`src/rtl/alu_seq_unit.sv`:
```
// alu_seq_unit: handshaked sequential ALU (ADD, OR, AND, SLL, BNE) with a
// registered result, zero flag and undefined-op error flag.
// Build option: define ALU_ITERATIVE_SHIFT_EN to run SLL as a one-bit-per-cycle
// shifter through the SHIFT state; otherwise SLL uses a single-cycle shifter.
module alu_seq_unit #(
    parameter int unsigned WIDTH = 32
) (
    input  logic             clk,
    input  logic             reset,
    input  logic             req_valid,
    output logic             req_ready,
    input  logic [WIDTH-1:0] a,
    input  logic [WIDTH-1:0] b,
    input  logic [3:0]       alu_control,
    output logic             rsp_valid,
    input  logic             rsp_ready,
    output logic [WIDTH-1:0] result,
    output logic             zero,
    output logic             rsp_err
);

    localparam int unsigned SHW = (WIDTH > 1) ? $clog2(WIDTH) : 1;

    localparam logic [3:0] OP_ADD = 4'b0000;
    localparam logic [3:0] OP_OR  = 4'b0001;
    localparam logic [3:0] OP_AND = 4'b0010;
    localparam logic [3:0] OP_SLL = 4'b0011;
    localparam logic [3:0] OP_BNE = 4'b0100;

    typedef enum logic [1:0] {
        S_IDLE,
        S_SHIFT,
        S_RESP
    } state_t;

    state_t           r_state;
    state_t           w_next;
    logic [WIDTH-1:0] r_result;
    logic             r_zero;
    logic             r_err;
    logic [WIDTH-1:0] w_alu_result;
    logic             w_err;
    logic [SHW-1:0]   w_shamt;
    logic             w_start_shift;

    assign w_shamt = b[SHW-1:0];

`ifdef ALU_ITERATIVE_SHIFT_EN
    logic [SHW-1:0] r_cnt;
    assign w_start_shift = (alu_control == OP_SLL) && (w_shamt != '0);
`else
    assign w_start_shift = 1'b0;
`endif

    assign req_ready = (r_state == S_IDLE) && !reset;
    assign rsp_valid = (r_state == S_RESP);
    assign result    = r_result;
    assign zero      = r_zero;
    assign rsp_err   = r_err;

    // Single-cycle operation result computed from the live request inputs
    always_comb begin
        w_alu_result = '0;
        w_err        = 1'b0;
        case (alu_control)
            OP_ADD: w_alu_result = a + b;
            OP_OR:  w_alu_result = a | b;
            OP_AND: w_alu_result = a & b;
`ifdef ALU_ITERATIVE_SHIFT_EN
            // Only reached with shamt == 0; non-zero shifts go through SHIFT
            OP_SLL: w_alu_result = a;
`else
            OP_SLL: w_alu_result = a << w_shamt;
`endif
            OP_BNE: w_alu_result = WIDTH'(a != b);
            default: w_err = 1'b1;
        endcase
    end

    // FSM state register
    always_ff @(posedge clk) begin
        if (reset) begin
            r_state <= S_IDLE;
        end else begin
            r_state <= w_next;
        end
    end

    // FSM next-state logic
    always_comb begin
        w_next = r_state;
        case (r_state)
            S_IDLE: begin
                if (req_valid) begin
                    w_next = w_start_shift ? S_SHIFT : S_RESP;
                end
            end
            S_SHIFT: begin
`ifdef ALU_ITERATIVE_SHIFT_EN
                if (r_cnt == '0) begin
                    w_next = S_RESP;
                end
`else
                w_next = S_IDLE;
`endif
            end
            S_RESP: begin
                if (rsp_ready) begin
                    w_next = S_IDLE;
                end
            end
            default: w_next = S_IDLE;
        endcase
    end

    // Result, flags and shift counter; held unchanged while in RESP
    always_ff @(posedge clk) begin
        if (reset) begin
            r_result <= '0;
            r_zero   <= 1'b0;
            r_err    <= 1'b0;
`ifdef ALU_ITERATIVE_SHIFT_EN
            r_cnt    <= '0;
`endif
        end else begin
            case (r_state)
                S_IDLE: begin
                    if (req_valid) begin
                        if (w_start_shift) begin
                            r_result <= a;
                            r_zero   <= 1'b0;
                            r_err    <= 1'b0;
`ifdef ALU_ITERATIVE_SHIFT_EN
                            r_cnt    <= w_shamt;
`endif
                        end else begin
                            r_result <= w_alu_result;
                            r_zero   <= (w_alu_result == '0);
                            r_err    <= w_err;
                        end
                    end
                end
`ifdef ALU_ITERATIVE_SHIFT_EN
                S_SHIFT: begin
                    // Zero flag is settled on the exit edge, once shifting is done
                    if (r_cnt != '0) begin
                        r_result <= r_result << 1;
                        r_cnt    <= r_cnt - 1'b1;
                    end else begin
                        r_zero   <= (r_result == '0);
                    end
                end
`endif
                default: ;
            endcase
        end
    end

endmodule

```
`config.mk`:
```
export PLATFORM = asap7
export DESIGN_NAME = alu_seq_unit
export DESIGN_NICKNAME = d
export VERILOG_FILES = /design/src/rtl/alu_seq_unit.sv
export SDC_FILE = /design/constraint.sdc
export NUM_CORES = 1
export LEC_CHECK = 0
export ABC_AREA = 1
export BUFFER_PORTS_ARGS = -buffer_cell BUFx2_ASAP7_75t_R
export CORE_ASPECT_RATIO = 0.75
export CORE_MARGIN = 1.2
export CORE_UTILIZATION = 41
export CORNER = TC
export CTS_BUF_LIST = BUFx8_ASAP7_75t_R
export DETAILED_ROUTE_END_ITERATION = 16
export GPL_TIMING_DRIVEN = 0
export MAX_ROUTING_LAYER = M5
export SYNTH_ARGS = -nofsm -noshare
export SYNTH_HDL_FRONTEND = slang
export SYNTH_SLANG_ARGS = --single-unit
```
`constraint.sdc`:
```
# times in ps, capacitances in fF
create_clock -name clk -period 420 [get_ports clk]
set_input_delay 63 -clock clk [delete_from_list [all_inputs] [get_ports clk]]
set_output_delay 63 -clock clk [all_outputs]
set_load 5 [all_outputs]
```
-- Word-level counts from Yosys, hierarchy flattened
Index checks and enable logic that the tools add are counted.
- bits in registers: 36
- input bits: 72
- output and inout bits: 36
- word-level logic and storage cells: 29
- $add $sub $neg: 1
- eq/ne operators: 8
- shifts and indexed selects: 1
- muxes and demuxes: 5
- bitwise operators: 2
- reduce and logical (&&, ||, !) cells: 8
- operators with widths (kind ; number):
    32-bit one-hot mux with 5 select lines ; 1
    32-bit adder ; 1
    32-bit bitwise AND ; 1
    32-bit logical NOT ; 1
    32-bit != test ; 1
    32-bit OR ; 1
    32-bit by 5-bit left shift with 32-bit output ; 1
    4-bit by 2-bit equality test with 1-bit output, second input constant ; 2
    5-bit OR reduction ; 1
    4-bit by 1-bit equality test with 1-bit output, second input constant ; 1
    4-bit by 3-bit equality test with 1-bit output, second input constant ; 1
    4-bit logical NOT ; 1
    2-bit two-way mux ; 2
    2-bit one-hot mux with 2 select lines ; 1
    2-bit AND reduction ; 2
    2-bit equality test, second input constant ; 1
    2-bit logical NOT ; 1
    2-bit by 1-bit != test with 1-bit output, second input constant ; 1
    2-bit != test, second input constant ; 1
    1-bit logical AND ; 1
    1-bit logical NOT ; 1
    1-bit two-way mux ; 1

-- Depth between registers and ports, before layout
Gate-level depths: netlist (run 1).
- depth in word-level cells: 3
- gate-level depth with buffers: 19
- gate-level depth less buffers: 18

-- Worst setup path before layout (run 1)
No wires, ideal clock.
- kind: in2reg
- start: in a[0]
- end: reg r_zero (netlist: zero)
- library setup time: 7.0 ps
- data arrival time: 411.0 ps
- required time: 413.0 ps
- path slack: 2.0 ps
- stages: 17
- path buffers: 1
- cells stage by stage: BUFx3 NAND2x2 INVx1 FAx1 INVx1 NAND2x2 NOR2x1 OAI21x1 OAI21x1 AO21x1 AND2x2 OAI21x1 NOR2x1 NAND2x1 NOR2x1 NAND3x1 AOI21x1
- word-level cells in the longest chain between the ends: 3
- elaborated cells between the ends (all ways): 7
- classes of those cells: 1 x add/sub; 1 x eq/ne; 1 x shift; 1 x mux; 2 x bitwise; 1 x reduce/logical
- RTL lines (element ; line ; source):
    start, declared ; 12 ; input logic [WIDTH-1:0] a,
    32-bit adder (tied with other cells) ; 66 ; OP_ADD: w_alu_result = a + b;
    32-bit one-hot mux with 5 select lines * ; 65 ; case (alu_control)
    32-bit logical NOT * ; 138 ; r_zero <= (w_alu_result == '0);
    end signal, assigned ; 138 ;
    end, declared ; 39 ; logic r_zero;
Every way passes the cells marked *; elsewhere a longest branch is shown, timed or not.
A chain may end at the register's enable or synchronous reset.

-- Worst setup path after layout (run 1)
Same ends and word-level chain as after synthesis.

==> qor.txt, run 1 <==
Status: complete, no violations
Final GP Congestion: 0.6957
Library cell contributing the largest single delay on the critical path: FAx1
Share of layout cells above drive strength 1: 32.56%
First-pass iteration count of the detailed router: 3
Post-synthesis instance area: 116.9 sq um
Post-layout minimum cycle time: 392.4 ps
Maximum number of pins on one net before global-route repair: 12
Sequential fraction of the synthesis area: 8.729%
Worst setup path category: in2reg
M3 WL post-DR: 1486 um
Core Footprint: 278.2 sq um
Peak supply drop: 0.001712 V
Final setup fails: 0
DRC violation count after routing: 0
CP Max Fanout: 7
Remaining number of nets flagged by the antenna check after routing: 0
Die Area: 372.8 sq um
Hold path depth: 2
Via count of the first global-routing pass: 8867
Final-layout fill cell count: 1610
Worst Setup Slack post-DPL: -44.63 ps
Arrival time of the worst setup path: 434 ps
CTS HTree Levels: 2
Routed M4 length: 283 um
Peak per-stage delay on the critical path: 34 ps
Vertical die dimension: 17.02 um
Synth-to-layout area growth: 10.10%
Synth Register Bits: 35
Post-DR wirelength/cell: 2.424 um
Average cell area after synthesis: 0.1020 sq um
Chain of cells forming the critical path: BUFx3 > NAND2x2 > INVx1 > FAx1 > INVx1 > NAND2x2 > OAI21x1 > NAND2x1 > NAND2x1 > NAND2x1 > AOI21x1 > AND2x2 > OAI21x1 > NOR2x1 > NAND2x1 > NOR2x1 > NAND3x1 > AOI21x1
Worst path top cell family by delay: simple AND/OR/NAND/NOR gates
Number of placed I/O pins: 108
Initial core utilization: 42.03%
Clock transition at path regs: 15 ps
Leak: 105.9 nW
Setup total negative slack: 0 ps
Detail Placement HPWL: 2939 um
Commonest non-fill, non-tap cell in the layout: NAND2x1
Cell area after placement: 126.9 sq um
Number of pins exceeding their max-slew limit in the final report: 0
Number of DRC markers in iteration 0: 140
Async set or reset register ratio after synthesis: 0%
Slew at the pin closest to its max-slew limit: 87.45 ps
Routed WL: 3302 um
Maximum clock rate: 2548 MHz
Overall die width: 21.90 um
Global-route usage over all layers: 13.74%
Unrepaired setup endpoints after global routing: false
Clock buffers created by TritonCTS: 5
Maximum capacitance violations: 0
Critical Path Start Type: input port
Final critical-path share of the clock period: 93.44%
Number of I/O port buffers: 95
Highest-count cells in the layout ignoring fill and taps: NAND2x1, OAI21x1, INVx1
Synthesized netlist net count: 1219
Via count: 9978
Number of clock sinks: 35
Number of placement rows: 53
Utilization after layout: 46.27%
Power consumption: 0.0005500 W
TritonCTS clock tree: built
Data required, critical path: 462 ps
Cell with the most instances on the worst path: NAND2x1
Worst-Skew Late Latency: 47 ps
Number of cells upsized or downsized after cts: 0
Number of gates on the worst path with buffers counted: 18
Clock skew after layout: 2.088 ps
Final antenna diode count: 0
Number of buffer and inverter stages on the critical path: 3
Overflow after GRT: 0
Depth of the worst register-to-register path: 13
Element type at the critical path end: flip-flop
Count of endpoints failing hold in the final timing report: 0
Wire length of the first global-routing pass: 4911 um
Total power density per cell area: 4273 nW/um^2
Most used flip-flop cell after synthesis: DFFHQNx1
Gate count of the mapped netlist: 1146
Fin nets: 1328
Buffer type at the clock tree root: BUFx8
Final worst slack: 27.56 ps
Post-route M2 wirelength: 1454 um
Warnings from Yosys: 1
Non-Filler Cell Area, Final: 128.7 sq um
Number of buffers on the longest clock path: 2
Via density per instance: 7.326
Count of distinct cell types in the synthesized netlist: 40
Slew headroom: 72.67%
Type of the tightest min-delay check: in2reg
Number of hold-repair buffers added at the cts stage: 0
per-stage QoR:
stage / hold WS (ps) / instances
final: 40.64 / 1362
after global routing: 40.60 / 1362
after CTS: 40.17 / 1355
after detailed placement: 66.19 / 1347
after global placement: 66.07 / 1347
after floorplan: 64.43 / 1146
registers in the layout, indices dropped and copies added (netlist names):
signal / count
result: 32
r_state: 1
rsp_err: 1
zero: 1
cells in the mapped netlist (2+ instances only):
library cell,instances,area (sq um)
NOR3x1,2,0.3208
BUFx6f,13,1.895
BUFx4f,2,0.2333
NOR2x1,143,12.51
AO22x1,3,0.3937
OA22x2,8,1.166
NAND2x2,7,1.021
DFFHQNx1,35,10.21
XOR2x2,31,4.972
AND2x2,67,5.861
BUFx3,8,0.6998
NOR2x2,8,1.166
NAND3x1,11,1.764
AND3x1,11,0.9623
OR3x1,5,0.4374
NAND2x1,155,13.56
AO21x1,42,3.674
XNOR2x2,9,1.443
AOI22x1,5,0.7290
INVx3,3,0.2187
OAI21x1,152,17.73
OAI22x1,4,0.5832
AO32x1,9,1.050
OR2x2,19,1.662
AOI211x1,2,0.3499
OA21x2,77,7.859
INVx1,147,6.430
BUFx2,33,2.406
INVx2,10,0.5832
AOI21x1,115,13.41
worst reg2reg max path, stage by stage (launching register included):
cell and delay, ps:
DFFHQNx1 59, AND2x2 44, OAI21x1 20, NOR3x1 17, NAND2x1 24, NOR2x1 20
NAND2x1 15, NOR2x1 14, NAND3x1 17, NOR2x1 16, NAND3x1 16, NOR2x1 15
NAND3x1 17, AOI21x1 12
final timing paths:
kind	from	end	slack [ps]
setup reg to reg	r_state[1]$_SDFFE_PP0P_	zero$_SDFFE_PP0P_	111
hold reg to reg	result[30]$_SDFFE_PP0P_	result[30]$_SDFFE_PP0P_	66
setup / recovery	a[0]	zero$_SDFFE_PP0P_	28
hold / removal	reset	zero$_SDFFE_PP0P_	41
cells by family after synthesis:
logic type | count (synthesis) | share of synthesized area [%]
compound gates | 420 | 40.63
xor+xnor | 41 | 5.637
fa+ha+maj | 1 | 0.1746
buf+inv | 218 | 10.96
flops | 35 | 8.729
simple gates | 431 | 33.87
layer usage:
metal	global-route usage [%]	vias to the layer above	part of all wire, %
M7	-	-	0
M6	-	0	0
M5	1.629	0	2.3
M4	1.570	75	8.6
M3	20.06	533	45
M2	27.81	5435	44
M1	-	3935	-
timing repair:
action,4_1_cts,5_1_grt
hold endpoints to repair,0,0
setup buffers,0,7
endpoints found under the setup margin,0,1
final cells by class:
| type | count | area (sq um) | area share [%] |
|---|---|---|---|
| repair buffers | 102 | 7.538 | 5.856 |
| clock buffers | 6 | 1.050 | 0.8155 |
| flip-flops and latches | 35 | 10.21 | 7.928 |
| clock inverters | 2 | 0.1312 | 0.1019 |
| inverters | 161 | 7.319 | 5.686 |
| plain buffers | 57 | 5.497 | 4.270 |
| well taps | 106 | 3.091 | 2.401 |
| multi-input cells | 893 | 93.90 | 72.94 |
report_power, final:
part	internal (W)	switching, W
Sequential	0.000109	0.00000248
Combinational	0.000132	0.000221
Clock	0.0000499	0.0000353
Power figures use the tool's default switching activity.
==> inputs of run 2 (changes only) <==
--- a/config.mk
+++ b/config.mk
@@ -11,10 +11,11 @@
 export CORE_MARGIN = 1.2
 export CORE_UTILIZATION = 41
 export CORNER = TC
-export CTS_BUF_LIST = BUFx8_ASAP7_75t_R
+export CTS_CLUSTER_DIAMETER = 10
 export DETAILED_ROUTE_END_ITERATION = 16
 export GPL_TIMING_DRIVEN = 0
 export MAX_ROUTING_LAYER = M5
+export SETUP_SLACK_MARGIN = 20.0
 export SYNTH_ARGS = -nofsm -noshare
 export SYNTH_HDL_FRONTEND = slang
 export SYNTH_SLANG_ARGS = --single-unit
==> qor.txt, run 2 (synthesis results as in run 1) <==
CTS HTree Levels: 2 (unchanged)
Leak: 105.6 nW (-0.28%)
Data required, critical path: 470 ps (+8 ps)
Non-Filler Cell Area, Final: 128.5 sq um (-0.15%)
Number of hold-repair buffers added at the cts stage: 0 (unchanged)
Number of cells upsized or downsized after cts: 0 (unchanged)
GRT M3 Usage: 21.02% (+0.96 points)
Worst-case register-to-register setup slack: 111 ps (about the same)
Remaining number of nets flagged by the antenna check after routing: 0 (unchanged)
Arrival time of the worst setup path: 432 ps (-2 ps)
Wire length of the first global-routing pass: 5018 um (+2.2%)
Synth-to-layout area growth: 9.939%
GRT busiest layer: M2
Final-layout fill cell count: 1630 (+1.2%)
Via count of the first global-routing pass: 8954 (+0.98%)
Count of endpoints failing hold in the final timing report: 0 (unchanged)
Status: complete, no violations
Die Area: 372.8 sq um (unchanged)
Number of I/O port buffers: 95 (unchanged)
M4 Track Usage GR: 1.446% (-0.12 points)
Core Footprint: 278.2 sq um (unchanged)
Area taken by flip-flops and latches: 10.21 sq um (unchanged)
Number of clock sinks: 35 (unchanged)
Cell area after placement: 126.9 sq um (about the same)
Overall die width: 21.90 um (unchanged)
Final setup fails: 0 (unchanged)
Worst setup path category: in2reg
Final worst slack: 37.55 ps (+9.991 ps)
Commonest non-fill, non-tap cell in the layout: NAND2x1
Number of buffers on the longest clock path: 2 (unchanged)
Routed WL: 3358 um (+1.7%)
Number of pins exceeding their max-slew limit in the final report: 0 (unchanged)
Maximum number of pins on one net before global-route repair: 13 (+1)
Combined area of the multi-input logic cells: 93.90 sq um (unchanged)
Share of layout cells above drive strength 1: 32.70% (+0.13 points)
Overflow after GRT: 0 (unchanged)
Max FFs per register: 32 (unchanged)
Via density per instance: 7.354 (+0.38%)
Type of the tightest min-delay check: in2reg
Slew headroom: 72.58% (-0.091 points)
M3 WL post-DR: 1535 um (+3.3%)
Detail Placement HPWL: 2986 um (+1.6%)
Global-route usage over all layers: 14.06% (+0.32 points)
Peak supply drop: 0.001439 V (-16%)
Buffer type at the clock tree root: BUFx4
DRC violation count after routing: 0 (unchanged)
Post-route M2 wirelength: 1457 um (+0.21%)
Element type at the critical path end: flip-flop
Post-layout minimum cycle time: 382.4 ps (-9.991 ps)
Final GP Congestion: 0.6686 (-3.9%)
Final critical-path share of the clock period: 91.06% (-2.4 points)
Total power density per cell area: 4175 nW/um^2 (-2.3%)
Clock skew after layout: 3.584 ps (+1.496 ps)
Fin nets: 1329 (+0.075%)
Critical Path Start Type: input port
Number of DRC markers in iteration 0: 142 (+1.4%)
CP Max Fanout: 7 (unchanged)
Unrepaired setup endpoints after global routing: false
Routed M4 length: 283 um (unchanged)
Clock transition at path regs: 22 ps (+7 ps)
Maximum clock rate: 2615 MHz (+2.6%)
Number of placed I/O pins: 108 (unchanged)
First-pass iteration count of the detailed router: 3 (unchanged)
M2 Use GR: 28.29% (+0.48 points)
Final antenna diode count: 0 (unchanged)
Worst Setup Slack post-DPL: -37.95 ps (+6.682 ps)
Clock buffers created by TritonCTS: 5 (unchanged)
Via count: 10020 (+0.45%)
Maximum capacitance violations: 0 (unchanged)
Post-DR wirelength/cell: 2.464 um (+1.6%)
Highest-count cells in the layout ignoring fill and taps: NAND2x1, OAI21x1, INVx1
Worst-Skew Late Latency: 56 ps (+8 ps)
Number of placement rows: 53 (unchanged)
Slew at the pin closest to its max-slew limit: 87.75 ps (+0.2930 ps)
Initial core utilization: 42.03% (unchanged)
TritonCTS clock tree: built
Vertical die dimension: 17.02 um (unchanged)
==> run 2: cell types whose count changed in the layout (fill, tap and decap cells not counted), sizes merged <==
cell / change
BUF: +1
==> run 2: worst paths after layout <==
check                                                to               startpoint  depth (start not counted)
worst max-delay path                  zero$_SDFFE_PP0P_                     a[0]                         18
worst min-delay path                  zero$_SDFFE_PP0P_                    reset                          2
worst max register to register        zero$_SDFFE_PP0P_  r_state[1]$_SDFFE_PP0P_                         13
worst min register to register  result[28]$_SDFFE_PP0P_  result[28]$_SDFFE_PP0P_                          2
==> run 2: timing repair <==
action | CTS | global route
setup buffers | 1 | 7
cloned | 0 | 0
pin swaps | 0 | 10
setup endpoints to repair | 1 | 1
==> run 2: power breakdown <==
group          switching [W]  internal, W
clock              0.0000370    0.0000340
combinational       0.000223     0.000133
sequential        0.00000241     0.000108
total               0.000262     0.000275
==> run 2: cell type report <==
type	count	share of cell area, %
timing repair buffer	103	5.932
clock buffer	6	0.5558
tap	106	2.405
sequential	35	7.940
buffer	57	4.276
clock inverter	2	0.1361
inverter	161	5.706
multi-input combinational	893	73.05
==> run 2: metal layers <==
layer	share of wire, %	vias up
M3	46	551
M2	43	5450
M7	0	-
M1	-	3936
M6	0	0
M5	2.4	0
M4	8.4	86
==> run 2: through the flow <==
| stage | utilization [%] | setup TNS (ps) | hold slack, ps | power (W) | std cells |
|---|---|---|---|---|---|
| 5_1_grt | 46.21 | 0 | 30.77 | 0.0005562 | 1363 |
| 2_1_floorplan | - | 0 | 64.43 | 0.0004012 | 1146 |
| 4_1_cts | 45.99 | 0 | 30.50 | 0.0005335 | 1356 |
| 6_report | 46.21 | 0 | 30.68 | 0.0005366 | 1363 |
| 3_3_place_gp | 45.63 | -36.22 | 66.40 | 0.0004642 | 1347 |
| 3_5_place_dp | 45.63 | -37.95 | 66.72 | 0.0004660 | 1347 |
==> run 2: critical path, stage by stage <==
cell     delay [ps]
BUFx3            22
NAND2x2          25
INVx2            14
FAx1             31
INVx1            26
NAND2x2          21
NOR2x1           14
OAI21x1          30
NOR2x1           22
NOR2x1           18
OAI21x1          18
AND2x2           25
OAI21x1          18
NOR2x1           16
NAND2x1          15
NOR2x1           18
NAND3x1          17
AOI21x1          11
